## src/rtl/baud_gen_pkg.sv

```systemverilog
// ---------------------------------------------------------------------------
// baud_gen_pkg
//   Shared constants and helpers for the fractional baud generator.
//   MIN_INT_DIVISOR : smallest integer divisor honoured; smaller values are
//                     raised to it so no tick period is shorter than 2 clocks.
//   OVERSAMPLE      : oversample ticks per bit for the default configuration.
//   MID_COUNT       : oversample count at which the mid-bit strobe fires.
//   oversampleOf()  : oversample ratio for a given log2 setting.
//   midCountOf()    : mid-bit count for a given log2 setting.
// ---------------------------------------------------------------------------
package baud_gen_pkg;

  localparam int MIN_INT_DIVISOR         = 2;
  localparam int DEFAULT_OVERSAMPLE_LOG2 = 4;
  localparam int OVERSAMPLE              = 1 << DEFAULT_OVERSAMPLE_LOG2;
  localparam int MID_COUNT               = OVERSAMPLE / 2;

  function automatic int oversampleOf(input int log2Ratio);
    return 1 << log2Ratio;
  endfunction

  function automatic int midCountOf(input int log2Ratio);
    return (1 << log2Ratio) / 2;
  endfunction

endpackage

```

## src/rtl/oversample_counter.sv

```systemverilog
// ---------------------------------------------------------------------------
// oversample_counter
//   Counts oversample ticks within one bit and decodes the bit and mid-bit
//   strobes. Both strobes are registered so they line up with the registered
//   oversample tick in the parent.
//   Ports:
//     clock      in  system clock
//     reset      in  asynchronous active-low reset
//     tick       in  an oversample period ends on this clock edge
//     restart    in  reload the count to OVERSAMPLE-1 (priority over tick)
//     bitTick    out 1-clock strobe on the tick where the count was 0
//     midBitTick out 1-clock strobe on the tick where the count was OVERSAMPLE/2
//   Strobes are single-cycle with no backpressure: a consumer samples them
//   on the clock edge where they are high or misses them.
// ---------------------------------------------------------------------------
module oversample_counter
  import baud_gen_pkg::*;
#(
  parameter int OVERSAMPLE_LOG2 = DEFAULT_OVERSAMPLE_LOG2
) (
  input  logic clock,
  input  logic reset,
  input  logic tick,
  input  logic restart,
  output logic bitTick,
  output logic midBitTick
);

  localparam int Oversample = oversampleOf(OVERSAMPLE_LOG2);
  localparam logic [OVERSAMPLE_LOG2-1:0] TopCount = OVERSAMPLE_LOG2'(Oversample - 1);
  localparam logic [OVERSAMPLE_LOG2-1:0] MidCount = OVERSAMPLE_LOG2'(midCountOf(OVERSAMPLE_LOG2));
  localparam logic [OVERSAMPLE_LOG2-1:0] OneCount = OVERSAMPLE_LOG2'(1);

  logic [OVERSAMPLE_LOG2-1:0] ovCount;

  always_ff @(posedge clock or negedge reset) begin
    if (!reset) begin
      ovCount    <= TopCount;
      bitTick    <= 1'b0;
      midBitTick <= 1'b0;
    end else if (restart) begin
      ovCount    <= TopCount;
      bitTick    <= 1'b0;
      midBitTick <= 1'b0;
    end else begin
      bitTick    <= tick && (ovCount == '0);
      midBitTick <= tick && (ovCount == MidCount);
      // The ratio is a power of two, so 0 - 1 wraps straight to TopCount.
      if (tick) begin
        ovCount <= ovCount - OneCount;
      end
    end
  end

endmodule

```

## src/rtl/fractional_baud_generator.sv

```systemverilog
// ---------------------------------------------------------------------------
// fractional_baud_generator
//   Divides the system clock by divisorInt + divisorFrac/2^FRAC_WIDTH to make
//   an oversample tick, plus bit and mid-bit strobes every OVERSAMPLE ticks.
//   Ports:
//     clock          in  system clock
//     reset          in  asynchronous active-low reset
//     enable         in  1 = run, 0 = hold in the reload state (no ticks)
//     resync         in  1-cycle pulse restarting the bit phase
//     divisorInt     in  integer part of the divisor (0 and 1 act as 2)
//     divisorFrac    in  fractional part of the divisor
//     oversampleTick out 1-clock strobe per oversample period
//     bitTick        out 1-clock strobe every OVERSAMPLE-th oversample tick
//     midBitTick     out 1-clock strobe on the mid-bit oversample tick
//   All strobes are registered and single-cycle with no backpressure.
// ---------------------------------------------------------------------------
module fractional_baud_generator
  import baud_gen_pkg::*;
#(
  parameter int INT_WIDTH       = 16,
  parameter int FRAC_WIDTH      = 8,
  parameter int OVERSAMPLE_LOG2 = DEFAULT_OVERSAMPLE_LOG2
) (
  input  logic                  clock,
  input  logic                  reset,
  input  logic                  enable,
  input  logic                  resync,
  input  logic [INT_WIDTH-1:0]  divisorInt,
  input  logic [FRAC_WIDTH-1:0] divisorFrac,
  output logic                  oversampleTick,
  output logic                  bitTick,
  output logic                  midBitTick
);

  localparam logic [INT_WIDTH-1:0] MinInt = INT_WIDTH'(MIN_INT_DIVISOR);
  localparam logic [INT_WIDTH-1:0] OneInt = INT_WIDTH'(1);

  // primed is 0 only on the first clock after reset. Until then the
  // divisor-dependent state (count and fractional shadow) is taken straight
  // from the inputs, which gives a data-dependent reset value without an
  // asynchronous data load.
  logic                  primed;
  logic [FRAC_WIDTH-1:0] shadowFrac;
  logic [FRAC_WIDTH-1:0] fracAcc;
  logic [INT_WIDTH-1:0]  cycleCnt;

  logic [INT_WIDTH-1:0]  effIntIn;
  logic [INT_WIDTH-1:0]  activeCnt;
  logic [FRAC_WIDTH-1:0] activeFrac;
  logic [FRAC_WIDTH:0]   fracSum;
  logic [INT_WIDTH-1:0]  nextPeriodCnt;
  logic                  restart;
  logic                  periodEnd;
  logic                  loadShadow;

  assign effIntIn   = (divisorInt < MinInt) ? MinInt : divisorInt;
  assign activeFrac = primed ? shadowFrac : divisorFrac;
  assign activeCnt  = primed ? cycleCnt : (effIntIn - OneInt);

  // resync reloads exactly like a disabled cycle and wins over a period end.
  assign restart   = resync || !enable;
  assign periodEnd = !restart && (activeCnt == '0);

  // The fraction of the period that just ended is accumulated; its carry
  // stretches the next period by one clock. The integer part is taken from
  // the inputs at this edge and lives on only inside cycleCnt, so a divisor
  // change never alters a period already under way.
  assign fracSum       = {1'b0, fracAcc} + {1'b0, activeFrac};
  assign nextPeriodCnt = effIntIn - OneInt + INT_WIDTH'(fracSum[FRAC_WIDTH]);
  assign loadShadow    = !primed || restart || periodEnd;

  always_ff @(posedge clock or negedge reset) begin
    if (!reset) begin
      primed         <= 1'b0;
      shadowFrac     <= '0;
      fracAcc        <= '0;
      cycleCnt       <= '0;
      oversampleTick <= 1'b0;
    end else begin
      primed <= 1'b1;
      if (loadShadow) begin
        shadowFrac <= divisorFrac;
      end
      if (restart) begin
        cycleCnt       <= effIntIn - OneInt;
        fracAcc        <= '0;
        oversampleTick <= 1'b0;
      end else if (periodEnd) begin
        cycleCnt       <= nextPeriodCnt;
        fracAcc        <= fracSum[FRAC_WIDTH-1:0];
        oversampleTick <= 1'b1;
      end else begin
        cycleCnt       <= activeCnt - OneInt;
        oversampleTick <= 1'b0;
      end
    end
  end

  oversample_counter #(
    .OVERSAMPLE_LOG2(OVERSAMPLE_LOG2)
  ) u_oversample_counter (
    .clock     (clock),
    .reset     (reset),
    .tick      (periodEnd),
    .restart   (restart),
    .bitTick   (bitTick),
    .midBitTick(midBitTick)
  );

endmodule
```

## config.mk

```make
export PLATFORM = asap7
export DESIGN_NAME = fractional_baud_generator
export DESIGN_NICKNAME = d
export VERILOG_FILES = /design/src/rtl/baud_gen_pkg.sv /design/src/rtl/oversample_counter.sv /design/src/rtl/fractional_baud_generator.sv
export SDC_FILE = /design/constraint.sdc
export NUM_CORES = 1
export LEC_CHECK = 0
export BUFFER_PORTS_ARGS = -buffer_cell BUFx2_ASAP7_75t_R
export CORE_AREA = 2 2 11.5 11.7
export CORNER = TC
export CTS_BUF_LIST = BUFx2_ASAP7_75t_R
export CTS_CLUSTER_SIZE = 16
export DETAILED_ROUTE_END_ITERATION = 8
export DIE_AREA = 0 0 13.5 13.7
export PLACE_DENSITY_LB_ADDON = 0.25
export SLEW_MARGIN = 0
export SYNTH_ARGS = -nofsm -noshare
export SYNTH_HDL_FRONTEND = slang
export SYNTH_HIERARCHICAL = 1
export SYNTH_MINIMUM_KEEP_SIZE = 0
export SYNTH_SLANG_ARGS = --single-unit
```

## constraint.sdc

```tcl
# times in ps, capacitances in fF
create_clock -name clock -period 1500 [get_ports clock]
set_clock_uncertainty 5 [all_clocks]
set_input_delay 150 -clock clock [delete_from_list [all_inputs] [get_ports clock]]
set_output_delay 150 -clock clock [all_outputs]
set_load 0.5 [all_outputs]
```

### Word-level counts from Yosys, hierarchy flattened

Cells that the tools add are included.

| storage, ports and cells | value |
|---|---|
| bits in registers | 40 |
| bits of input ports | 28 |
| output and inout port bits | 3 |
| logic and storage cells | 40 |

| operators by class | value |
|---|---|
| add/sub/neg operators | 5 |
| magnitude comparators | 1 |
| equal/unequal tests | 1 |
| muxes and demuxes | 13 |
| reduce and logical (&&, ||, !) cells | 12 |

Operators by type and width:

| operator | number |
|---|---|
| $mux 16 | 4 |
| $sub 16x1->16 const B | 2 |
| $mux 8 | 3 |
| $add 16x1->16 | 1 |
| $logic_not 16->1 | 1 |
| $lt 16x2->1 const B | 1 |
| $add 8x8->9 | 1 |
| $mux 4 | 2 |
| $eq 4x4->1 const B | 1 |
| $logic_not 4->1 | 1 |
| $mux 1 | 4 |
| $sub 4x1->4 const B | 1 |
| $logic_and 1x1->1 | 3 |
| $logic_not 1->1 | 3 |
| $logic_or 1x1->1 | 3 |
| $reduce_bool 2->1 | 1 |

### Logic depth before layout (Yosys ltp)

Gate-level depths: netlist (run 1).

| depth | value |
|---|---|
| depth in word-level cells | 8 |
| gate-level depth with buffers | 17 |

### By module

Netlist (run 1), hierarchy kept.

By module, submodules not included:

| module | instances | cells an instance | area an instance (um^2) | sequential area each (um^2) |
|---|---|---|---|---|
| fractional_baud_generator | 1 | 374 | 48.143 | 12.889 |
| oversample_counter | 1 | 24 | 4.024 | 2.274 |

### Worst setup path before layout (run 1)

OpenSTA, ideal clock, no wires.

| timing | value |
|---|---|
| path type | reg2reg |
| start | register primed |
| end | register fracAcc[7] |
| setup time | 18.8 ps |
| data arrival time | 532.9 ps |
| required time | 1476.2 ps |
| setup slack | 943.3 ps |
| cell stages (with the launch flop) | 18 |
| clock period less this slack | 556.7 ps |
| path through | DFFASRHQNx1 -> BUFx2 -> INVx1 -> BUFx2 -> BUFx2 -> AO21x1 -> NOR2x1 -> FAx1 -> FAx1 -> INVx1 -> AO21x1 -> AO33x2 -> MAJx2 -> OAI21x1 -> XNOR2x2 -> AND3x1 -> XNOR2x2 -> AND2x2 |

| between the ends | value |
|---|---|
| cells in the longest elaborated chain, start to end | 4 |
| elaborated cells on any way between the ends | 8 |
| those cells by class | add/sub: 1; mux: 4; reduce/logical: 3 |

Ends and longest elaborated chain:

| item | line | text |
|---|---|---|
| start: declaration | fractional_baud_generator.sv:42 | `logic primed;` |
| start signal: assignment | fractional_baud_generator.sv:74 | `primed <= 1'b0;` |
| start signal: assignment | fractional_baud_generator.sv:80 | `primed <= 1'b1;` |
| $mux 8 or $mux 16 (tied branches) | fractional_baud_generator.sv:57, fractional_baud_generator.sv:58 |  |
| $add 8x8->9 or $logic_not 16->1 (tied branches) | fractional_baud_generator.sv:68, fractional_baud_generator.sv:62 |  |
| $mux 8 or $logic_and 1x1->1 (tied branches) | fractional_baud_generator.sv:88, fractional_baud_generator.sv:62 |  |
| $mux 8 or $reduce_bool 2->1 (tied branches) | - |  |
| end signal: assignment | fractional_baud_generator.sv:90 | `fracAcc <= fracSum[FRAC_WIDTH-1:0];` |
| end: declaration | fractional_baud_generator.sv:44 | `logic [FRAC_WIDTH-1:0] fracAcc;` |

Several ways; a longest one is shown, not always the timed one. The select of a mux whose other input is x is not followed.
A chain may end at the register's enable or synchronous reset.

### Worst setup path in the final report (run 1)

| timing | value |
|---|---|
| start | register primed |
| end | register cycleCnt[15] |

| between the ends | value |
|---|---|
| cells in the longest elaborated chain, start to end | 5 |
| elaborated cells on any way between the ends | 9 |
| those cells by class | add/sub: 3; mux: 4; reduce/logical: 2 |

Ends and longest elaborated chain:

| item | line | text |
|---|---|---|
| $mux 8 or $mux 16 (tied branches) | fractional_baud_generator.sv:57, fractional_baud_generator.sv:58 |  |
| $add 8x8->9 or $logic_not 16->1 (tied branches) | fractional_baud_generator.sv:68, fractional_baud_generator.sv:62 |  |
| $add 16x1->16 or $logic_and 1x1->1 (tied branches) | fractional_baud_generator.sv:69, fractional_baud_generator.sv:62 |  |
| $mux 16 (*) | fractional_baud_generator.sv:88 | `end else if (periodEnd) begin` |
| $mux 16 (*) | fractional_baud_generator.sv:84 | `if (restart) begin` |
| end signal: assignment | fractional_baud_generator.sv:85 | `cycleCnt <= effIntIn - OneInt;` |
| end signal: assignment | fractional_baud_generator.sv:89 | `cycleCnt <= nextPeriodCnt;` |
| end signal: assignment | fractional_baud_generator.sv:93 | `cycleCnt <= activeCnt - OneInt;` |
| end: declaration | fractional_baud_generator.sv:45 | `logic [INT_WIDTH-1:0] cycleCnt;` |

Mark *: on every way between the ends. The rest lies on a longest branch, timed or not.

==> results by group, run 1 <==
Route
  – WL final: 1034 um
  – Vias per cell: 7.320
  – Post-DRT Antenna Nets: 0
  – DRT Pass-1 Iters: 3
  – 1st-iter DRT viols: between 60 and 70
  – Via count: roughly 4k
  – M4 WL post-DR: 97 um
  – Routed len/inst: 1.947 um
  – M2 WL: 407 um
  – Drt drc: 0
  – M3 wire length: 511 um

Global routing
  – Largest net degree at the start of global routing: 45
  – M4 usage: 0.01745
  – First-pass GRT wire length: 1680 um
  – Via count of the first global-routing pass: ~3.5k
  – M3 GRT Util: 0.1357
  – M2 global-route usage: 0.1608
  – All-Layer GR Usage: 0.06714
  – GR peak layer: M2
  – Overflow after GRT: 0

Clocking
  – Setup Buffers After CTS: 0
  – Resize count post-CTS: 0
  – TritonCTS clock tree: done
  – Later-pin clock latency in the skew report: 55 ps
  – CTS Sinks: 40
  – Clk slew on worst S/H paths: 39 ps
  – Clock buffer depth: 2
  – H-tree depth: 2
  – TritonCTS Buffers: 5
  – Post-CTS Hold Fix Bufs: 0
  – Clock root buffer master: BUFx2

Status
  – Status: finished, final reports clean

Timing
  – Final Cycle Share: 0.4464
  – Final number of max-transition violations: 0
  – Fin. Hold Viols: 0
  – Post-layout min period: 669.7 ps
  – Worst-margin pin slew: between 200 and 250 ps
  – Hold Slack: a little over 50 ps
  – Max frequency: around 1500 MHz
  – RSZ-0062 raised after global routing: false
  – Final setup viols: 0
  – Slew HR: 0.2654
  – Setup TNS: 0 ps

Synthesis
  – Register area share after synthesis: 0.2907
  – Flops & latches, synth: 40
  – Async set-or-reset flop fraction in the synthesized netlist: 1.000
  – Post-Syn Area: around 52 sq um
  – Yosys warnings: 33
  – Largest cells by area after synthesis: DFFASRHQNx1 (29%), XNOR2x2 (7.7%), AO21x1 (5.5%), AND2x2 (5.2%), OAI21x1 (4.2%)
  – Netlist cell types: 44
  – Synth Instances: 398
  – Top cells by instance count after synthesis: DFFASRHQNx1 (40), INVx1 (35), AO21x1 (33)
  – Share of the synthesized area in the top cell type: 0.2907
  – Commonest register cell after synthesis: DFFASRHQNx1
  – Avg Cell Area, Syn: 0.1311 sq um
  – Area leader, netlist: DFFASRHQNx1
  – Most common cell in the netlist: DFFASRHQNx1

Finish
  – P&R area growth vs syn: 9.950%
  – Final instance area: between 50 and 60 sq um
  – Final std cells w/o fill: 531
  – Nets: 490
  – Antenna cells: 0
  – Share of post-route cells with drive strength above 1: 0.3384

Worst setup path
  – WP data arrival: 703 ps
  – Crit Path Class: reg2reg
  – CP endpoint kind: flop
  – Worst path required time: ~1500 ps
  – CP Max Fanout: 44
  – CP startpoint kind: flop

Placement
  – Post-DP HPWL: 775.4 um
  – DP Area: 56.79 sq um
  – Placed Instances: 523
  – GPL Wtd Cong: 0.5732
  – PortBufs: 30

Floorplan
  – IO Pins: 31
  – DIE AREA: 185.0 sq um
  – Die height: between 10 and 15 um
  – Chip Width: 13.50 um
  – FP Rows: 35
  – Initial Utilization: 0.5875
  – Core Footprint: 88.79 sq um

Power and ir drop
  – Max VDD drop: between 0.0004 and 0.0005 V
  – Static leakage: around 40 nW
  – P per Cell Area: 1084 nW/um^2

Hold path
  – Worst Hold Class: reg2reg

Run
  – MaxCap Viol Count: 0
-- per-stage QoR --
| step | setup slack [ps] | power, W | utilization |
|---|---|---|---|
| after floorplan | 943.3 | 0.00004407 | - |
| after global placement | 856.6 | 0.00004735 | 0.6396 |
| after detailed placement | 848.3 | 0.00004751 | 0.6396 |
| after CTS | 842.3 | 0.00006253 | 0.6460 |
| after global routing | 806.7 | 0.00006443 | 0.6460 |
| final | 830.3 | 0.00006216 | 0.6460 |
-- report_power, final --
part	switching (W)	internal [W]
sequential	0.000000998	0.0000249
clock	0.0000108	0.00000451
combinational	0.0000114	0.00000958
total	0.0000231	0.0000390
-- flip-flops by register name, summed over array words and instances (netlist names) --
register	cells
fracAcc	8
u_oversample_counter/bitTick	1
oversampleTick	1
shadowFrac	8
primed	1
u_oversample_counter/midBitTick	1
u_oversample_counter/ovCount	4
cycleCnt	16
-- layout make-up --
| cell class | count | area, sq um |
|---|---|---|
| inverters | 36 | 1.589 |
| clock buffers | 6 | 0.4374 |
| multi-input cells | 305 | 33.93 |
| well taps | 70 | 2.041 |
| fillers | 530 | 31.43 |
| clock inverters | 2 | 0.1312 |
| repair buffers | 31 | 2.274 |
| tie cells | 41 | 1.793 |
| flip-flops and latches | 40 | 15.16 |
-- placed cells by master, fill, tap and decap left out, types with 4 or more instances in the layout --
master,synthesis,routed
OA21x2,8,8
INVx1,35,35
MAJx2,4,4
NOR2x1,16,16
OR3x1,22,22
NAND2x1,25,25
OR4x1,6,6
DFFASRHQNx1,40,40
XNOR2x2,25,25
AO21x2,4,4
OAI22x1,4,4
AO221x1,4,4
AND4x1,11,11
AO21x1,33,33
OR2x2,16,16
XOR2x2,8,8
AO22x1,5,5
BUFx2,10,36
AO31x2,5,5
OAI21x1,19,19
AO32x1,4,4
AND3x1,25,25
AND2x2,31,31
TIEHIx1,2,41
-- worst max-delay path: stages, from the launching register on --
cell	delay [ps]
DFFASRHQNx1	61
BUFx3	61
INVx1	123
AO21x1	58
NOR2x1	17
FAx1	32
OR2x2	34
AO31x2	21
MAJx2	32
OR5x1	46
AND3x1	34
NOR2x1	19
AND4x1	44
AO21x1	22
AO32x1	24
-- cell families (layout without fill, tap and decap cells) --
family                   count (synthesis)  in the layout  share of synthesized area
flip-flops                              40             40                     0.2907
adder cells (fa/ha/maj)                  6              6                    0.01789
other                                    2             41                   0.001677
XOR/XNOR                                34             34                     0.1048
AND/OR/NAND/NOR                        166            166                     0.3032
AO/OA/AOI/OAI                           99             99                     0.2244
buffers and inverters                   51             75                    0.05729
-- layer usage --
metal  share of wire  vias to the layer above
M7                 0                        -
M6                 0                        0
M5             0.017                        0
M4             0.094                       22
M3              0.49                      254
M2              0.39                     2143
M1                 -                     1468
-- path summary, 6_finish.rpt --
kind	from	endpoint	slack, ps	cells past startpoint
setup / recovery	primed	cycleCnt[15]	830	14
hold / removal	fracAcc[1]	fracAcc[1]	52	1
setup reg to reg	primed	cycleCnt[15]	830	14
hold reg to reg	fracAcc[1]	fracAcc[1]	52	1
max in group asynchronous	reset	u_oversample_counter/ovCount[0]	1288	1
min in group asynchronous	reset	shadowFrac[5]	122	1
Power figures use the tool's default switching activity.
==> run 2: changes to the inputs <==
--- a/config.mk
+++ b/config.mk
@@ -6,12 +6,12 @@
 export NUM_CORES = 1
 export LEC_CHECK = 0
 export BUFFER_PORTS_ARGS = -buffer_cell BUFx2_ASAP7_75t_R
-export CORE_AREA = 2 2 11.5 11.7
+export CORE_AREA = 2 2 11.8 12
 export CORNER = TC
 export CTS_BUF_LIST = BUFx2_ASAP7_75t_R
 export CTS_CLUSTER_SIZE = 16
 export DETAILED_ROUTE_END_ITERATION = 8
-export DIE_AREA = 0 0 13.5 13.7
+export DIE_AREA = 0 0 13.8 14
 export PLACE_DENSITY_LB_ADDON = 0.25
 export SLEW_MARGIN = 0
 export SYNTH_ARGS = -nofsm -noshare
==> constraint.sdc (replaced) <==
# times in ps, capacitances in fF
create_clock -name clock -period 570 [get_ports clock]
set_clock_uncertainty 5 [all_clocks]
set_input_delay 57 -clock clock [delete_from_list [all_inputs] [get_ports clock]]
set_output_delay 57 -clock clock [all_outputs]
set_load 0.5 [all_outputs]
==> results by group, run 2 (synthesis results as in run 1) <==
Clocking
  – TritonCTS Buffers: 5 (unchanged)
  – CTS Sinks: 40 (unchanged)
  – Clock root buffer master: BUFx2 (unchanged)
  – TritonCTS clock tree: done (unchanged)
  – Clk slew on worst S/H paths: 42 ps (was 39 ps)
  – Setup Buffers After CTS: 0 (unchanged)
  – Clock buffer depth: 2 (unchanged)
  – Post-CTS Hold Fix Bufs: 0 (unchanged)
  – H-tree depth: 2 (unchanged)
  – Resize count post-CTS: 0 (unchanged)
  – Later-pin clock latency in the skew report: 57 ps (was 55 ps)

Global routing
  – M3 GRT Util: 0.1425 (was 0.1357)
  – M4 usage: 0.01549 (was 0.01745)
  – Via count of the first global-routing pass: 3590 (was 3460)
  – Overflow after GRT: 0 (unchanged)
  – First-pass GRT wire length: 1728 um (was 1680 um)
  – GR peak layer: M2 (unchanged)
  – Largest net degree at the start of global routing: 41 (was 45)
  – M2 global-route usage: 0.1490 (was 0.1608)
  – All-Layer GR Usage: 0.06676 (was 0.06714)

Placement
  – GPL Wtd Cong: 0.5624 (was 0.5732)
  – Post-DP HPWL: 808.9 um (was 775.4 um)
  – PortBufs: 30 (unchanged)

Worst setup path
  – CP Max Fanout: 15 (was 44)
  – Worst path required time: 606 ps (was 1533 ps)
  – WP data arrival: 532 ps (was 703 ps)
  – CP endpoint kind: flop (unchanged)
  – Crit Path Class: reg2reg (unchanged)
  – CP max stage cell: DFFASRHQNx1 (was INVx1)
  – CP cell instances: BUFx3 > NOR2x1 > AO21x1 > FAx1 > AND2x2 > AO31x2 > MAJx2 > OR5x1 > AO31x2 > NOR2x1 > OR4x1 > XNOR2x2 > AO21x1 (was BUFx3 > INVx1 > AO21x1 > NOR2x1 > FAx1 > OR2x2 > AO31x2 > MAJx2 > OR5x1 > AND3x1 > NOR2x1 > AND4x1 > AO21x1 > AO32x1)
  – Worst path max stage delay: 75 ps (was 123 ps)
  – CP startpoint kind: flop (unchanged)

Power and ir drop
  – Max VDD drop: 0.001196 V (was 0.0004156 V)
  – Static leakage: 39.98 nW (was 39.66 nW)
  – P per Cell Area: 2847 nW/um^2 (was 1084 nW/um^2)

Finish
  – Nets: 493 (was 490)
  – FILL cells: 553 (was 530)
  – Commonest non-fill, non-tap cell in the layout: TIEHIx1 (unchanged)
  – Antenna cells: 0 (unchanged)
  – Commonest cells after routing, fill and taps aside: TIEHIx1 (41), DFFASRHQNx1 (40), INVx1 (35), BUFx2 (35), AO21x1 (33) (was TIEHIx1 (41), DFFASRHQNx1 (40), BUFx2 (36))
  – Final Util: 0.6103 (was 0.6460)
  – Biggest register: cycleCnt (unchanged)
  – Largest regs: cycleCnt x16, fracAcc x8, shadowFrac x8 (unchanged)
  – P&R area growth vs syn: 10.54% (was 9.950%)
  – Max FFs per register: 16 (unchanged)
  – Share of post-route cells with drive strength above 1: 0.3427 (was 0.3384)

Route
  – DRT Pass-1 Iters: 2 (was 3)
  – Post-DRT Antenna Nets: 0 (unchanged)
  – Via count: 3880 (was 3887)
  – 1st-iter DRT viols: 100 (was 69)
  – WL final: 1062 um (was 1034 um)
  – Routed len/inst: 1.981 um (was 1.947 um)
  – Vias per cell: 7.239 (was 7.320)
  – Drt drc: 0 (unchanged)

Timing
  – Slew HR: 0.3988 (was 0.2654)
  – Fin. Hold Viols: 0 (unchanged)
  – Max frequency: 2014 MHz (was 1493 MHz)
  – Post-layout min period: 496.6 ps (was 669.7 ps)
  – Final setup viols: 0 (unchanged)
  – Setup TNS: 0 ps (unchanged)
  – Worst-margin pin slew: 192.4 ps (was 235.1 ps)
  – Final number of max-transition violations: 0 (unchanged)
  – Final Cycle Share: 0.8712 (was 0.4464)
  – RSZ-0062 raised after global routing: false (unchanged)

Floorplan
  – Initial Utilization: 0.5522 (was 0.5875)
  – Die height: 14 um (was 13.70 um)
  – Chip Width: 13.80 um (was 13.50 um)
  – DIE AREA: 193.2 sq um (was 185.0 sq um)
  – FP Rows: 36 (was 35)
  – IO Pins: 31 (unchanged)
  – Core Footprint: 94.48 sq um (was 88.79 sq um)

Status
  – Status: finished, final reports clean (unchanged)

Run
  – MaxCap Viol Count: 0 (unchanged)

Hold path
  – Worst Hold Class: in2reg (was reg2reg)
-- run 2: changes by cell type in the layout (fill, tap and decap cells not counted), sizes merged --
cell  change
BUF       +2
INV       +1
-- run 2: final timing paths --
kind	to	startpoint	depth (start not counted)	slack (ps)
max in group asynchronous	u_oversample_counter/ovCount[1]	reset	1	453
worst max-delay path	cycleCnt[8]	primed	13	73
worst min register to register	fracAcc[1]	fracAcc[1]	1	51
worst min-delay path	shadowFrac[1]	divisorFrac[1]	3	5
worst max register to register	cycleCnt[8]	primed	13	73
min in group asynchronous	u_oversample_counter/bitTick	reset	1	26
-- run 2: power by group --
part | leakage (nW) | internal (W) | switching (W)
Sequential | 6.84 | 0.0000655 | 0.00000271
Combinational | 32.6 | 0.0000254 | 0.0000301
Clock | 0.520 | 0.0000106 | 0.0000297
-- run 2: worst max-delay path: cells and delay by family, from the launching register on --
kind	cells	cell delay, ps
compound gates	4	110
xor+xnor	1	30
fa+ha+maj	2	71
buf+inv	1	39
flops	1	75
simple gates	5	146
-- run 2: per-stage QoR --
stage / hold slack (ps) / std cells / power, W / setup slack (ps) / area [sq um]
floorplan: 25.33 / 437 / 0.0001159 / 13.32 / 53.87
global placement: 52.49 / 528 / 0.0001250 / 66.11 / 57.11
detailed placement: 53.05 / 528 / 0.0001256 / 57.51 / 57.11
CTS: 5.212 / 536 / 0.0001641 / 69.71 / 57.66
global route: 3.476 / 536 / 0.0001698 / 50.83 / 57.66
finish: 5.494 / 536 / 0.0001642 / 73.41 / 57.66
-- run 2: area by class of cell --
type,instances,area [sq um],share of cell area
Tap cell,72,2.100,0.03641
Tie cell,41,1.793,0.03110
Timing Repair Buffer,34,2.537,0.04399
Sequential cell,40,15.16,0.2630
Multi-Input combinational cell,305,33.93,0.5884
Clock buffer,5,0.3645,0.006321
Clock inverter,3,0.1895,0.003287
Inverter,36,1.589,0.02756
-- run 2: routing by layer --
metal,vias up,routed length (um)
M2,2163,412
M1,1474,-
M5,0,24
M7,-,0
M6,0,0
M4,20,87
M3,223,539
==> run 3: changes to the inputs <==
--- a/config.mk
+++ b/config.mk
@@ -5,13 +5,13 @@
 export SDC_FILE = /design/constraint.sdc
 export NUM_CORES = 1
 export LEC_CHECK = 0
-export BUFFER_PORTS_ARGS = -buffer_cell BUFx2_ASAP7_75t_R
-export CORE_AREA = 2 2 11.8 12
+export CORE_AREA = 2 2 11.6 11.8
 export CORNER = TC
 export CTS_BUF_LIST = BUFx2_ASAP7_75t_R
 export CTS_CLUSTER_SIZE = 16
 export DETAILED_ROUTE_END_ITERATION = 8
-export DIE_AREA = 0 0 13.8 14
+export DIE_AREA = 0 0 13.6 13.8
+export DONT_BUFFER_PORTS = 1
 export PLACE_DENSITY_LB_ADDON = 0.25
 export SLEW_MARGIN = 0
 export SYNTH_ARGS = -nofsm -noshare
==> results by group, run 3 (synthesis results as in run 1) <==
Power and ir drop
  – Static leakage: 38.34 nW (was 39.98 nW)
  – NetSw: 0.00005759 W (was 0.00006253 W)
  – Internal power: 0.0001013 W (was 0.0001016 W)
  – P per Cell Area: 2833 nW/um^2 (was 2847 nW/um^2)
  – Combinational fraction of design power: 0.317 (was 0.338)
  – Clock network power share: 0.253 (was 0.246)
  – Switching Fraction: 0.3624 (was 0.3808)
  – Sequential power share: 0.430 (was 0.416)
  – Max VDD drop: 0.0009816 V (was 0.001196 V)

Finish
  – Commonest non-fill, non-tap cell in the layout: TIEHIx1 (unchanged)
  – Share of post-route cells with drive strength above 1: 0.3115 (was 0.3427)
  – Biggest register: cycleCnt (unchanged)
  – Largest regs: cycleCnt x16, fracAcc x8, shadowFrac x8 (unchanged)
  – Final Util: 0.6245 (was 0.6103)
  – Max FFs per register: 16 (unchanged)
  – Final std cells w/o fill: 513 (was 536)
  – Commonest cells after routing, fill and taps aside: TIEHIx1 (41), DFFASRHQNx1 (40), INVx1 (35) (was TIEHIx1 (41), DFFASRHQNx1 (40), INVx1 (35), BUFx2 (35), AO21x1 (33))
  – Antenna cells: 0 (unchanged)
  – Nets: 472 (was 493)
  – P&R area growth vs syn: 7.519% (was 10.54%)

Timing
  – Hold Slack: 6.144 ps (was 5.494 ps)
  – Slew HR: 0.4302 (was 0.3988)
  – RSZ-0062 raised after global routing: false (unchanged)
  – Final setup viols: 0 (unchanged)
  – Post-layout min period: 505.4 ps (was 496.6 ps)
  – Final number of max-transition violations: 0 (unchanged)
  – Final Cycle Share: 0.8867 (was 0.8712)
  – Max frequency: 1979 MHz (was 2014 MHz)
  – Setup TNS: 0 ps (unchanged)
  – Fin. Hold Viols: 0 (unchanged)
  – Worst-margin pin slew: 182.3 ps (was 192.4 ps)

Floorplan
  – Initial Utilization: 0.5808 (was 0.5522)
  – DIE AREA: 187.7 sq um (was 193.2 sq um)
  – Core Footprint: 89.81 sq um (was 94.48 sq um)
  – FP Rows: 35 (was 36)
  – IO Pins: 31 (unchanged)
  – Die height: 13.80 um (was 14 um)
  – Chip Width: 13.60 um (was 13.80 um)

Global routing
  – Via count of the first global-routing pass: 3423 (was 3590)
  – All-Layer GR Usage: 0.06761 (was 0.06676)
  – First-pass GRT wire length: 1677 um (was 1728 um)
  – Overflow after GRT: 0 (unchanged)
  – Largest net degree at the start of global routing: 41 (unchanged)

Route
  – DRT Pass-1 Iters: 4 (was 2)
  – Post-DRT Antenna Nets: 0 (unchanged)
  – WL final: 1051 um (was 1062 um)
  – 1st-iter DRT viols: 108 (was 100)
  – Routed len/inst: 2.049 um (was 1.981 um)
  – Vias per cell: 7.392 (was 7.239)
  – Via count: 3792 (was 3880)
  – Drt drc: 0 (unchanged)

Worst setup path
  – CP Max Fanout: 21 (was 15)
  – CP cell instances: BUFx3 > NOR2x1 > AO21x1 > FAx1 > AND2x2 > AO31x2 > MAJx2 > OR5x1 > AO31x2 > NOR2x1 > OR4x1 > XNOR2x2 > AO21x1 (unchanged)
  – CP max stage cell: DFFASRHQNx1 (unchanged)
  – Crit Path Class: reg2reg (unchanged)
  – CP Buf/Inv Count: 1 (unchanged)
  – CP startpoint kind: flop (unchanged)
  – Critical path's top delay family: simple AND/OR/NAND/NOR gates (unchanged)
  – Worst path required time: 604 ps (was 606 ps)
  – CP endpoint kind: flop (unchanged)
  – Flop-to-flop setup slack: 65 ps (was 73 ps)
  – Worst path max stage delay: 74 ps (was 75 ps)
  – WP data arrival: 539 ps (was 532 ps)

Clocking
  – Clock root buffer master: BUFx2 (unchanged)
  – Clk slew on worst S/H paths: 38 ps (was 42 ps)
  – Later-pin clock latency in the skew report: 56 ps (was 57 ps)
  – H-tree depth: 2 (unchanged)
  – CTS Sinks: 40 (unchanged)
  – Clock buffer depth: 2 (unchanged)
  – Resize count post-CTS: 0 (unchanged)
  – TritonCTS clock tree: done (unchanged)
  – TritonCTS Buffers: 5 (unchanged)

Placement
  – Placed Instances: 496 (was 528)
  – PortBufs: 0 (was 30)
  – Post-DP HPWL: 778.8 um (was 808.9 um)
  – GPL Wtd Cong: 0.5315 (was 0.5624)

Run
  – MaxCap Viol Count: 0 (unchanged)

Status
  – Status: finished, final reports clean (unchanged)

Hold path
  – Worst Hold Class: in2reg (unchanged)
-- run 3: final timing paths --
kind | to | startpoint | depth (start not counted)
min in group asynchronous | cycleCnt[12] | reset | 1
max in group asynchronous | u_oversample_counter/ovCount[3] | reset | 1
worst max-delay path | cycleCnt[8] | primed | 13
worst max register to register | cycleCnt[8] | primed | 13
worst min-delay path | shadowFrac[1] | divisorFrac[1] | 3
worst min register to register | fracAcc[1] | fracAcc[1] | 1
-- run 3: stage by stage --
stage | setup WS (ps) | power, W | cell area, sq um
after floorplan | 13.32 | 0.0001159 | 53.87
after global placement | 74.12 | 0.0001174 | 54.86
after detailed placement | 73.42 | 0.0001178 | 54.86
after CTS | 62.44 | 0.0001595 | 56.09
after global routing | 48.33 | 0.0001645 | 56.09
final | 64.59 | 0.0001589 | 56.09
-- run 3: layout make-up --
type                       count  area [sq um]
clock buffer                   6        0.4374
clock inverter                 2        0.1312
fill                         501         33.72
inverter                      36         1.589
multi-input combinational    305         33.93
sequential                    40         15.16
tap                           70         2.041
tie                           41         1.793
timing repair buffer          13         1.006
-- run 3: metal layers --
metal | part of all wire | global-route usage | wire length, um
M3 | 0.48 | 0.1302 | 502
M5 | 0.029 | 0.01703 | 31
M4 | 0.12 | 0.02411 | 131
M7 | 0 | 0 | 0
M2 | 0.37 | 0.1592 | 386
M6 | 0 | 0 | 0
-- run 3: what timing repair did --
item                                   CTS  global route
hold buffers                             9             0
endpoints found under the hold margin   48             0
setup buffers                            0             0
-- run 3: worst register-to-register path, delay by kind of cell (launching register included) --
| family | cells | stage delay, ps |
|---|---|---|
| AO/OA/AOI/OAI | 4 | 111 |
| XOR/XNOR | 1 | 30 |
| flip-flops | 1 | 74 |
| buffers and inverters | 1 | 43 |
| AND/OR/NAND/NOR | 5 | 155 |
| adder cells (fa/ha/maj) | 2 | 71 |
-- run 3: power groups by stage --
stage                     Combinational, W  Clock [W]  Sequential (W)
final                            0.0000504  0.0000403       0.0000683
after global routing             0.0000529  0.0000431       0.0000685
after CTS                        0.0000503  0.0000409       0.0000682
after detailed placement         0.0000474          0       0.0000704
after global placement           0.0000470          0       0.0000703
after floorplan                  0.0000461          0       0.0000699
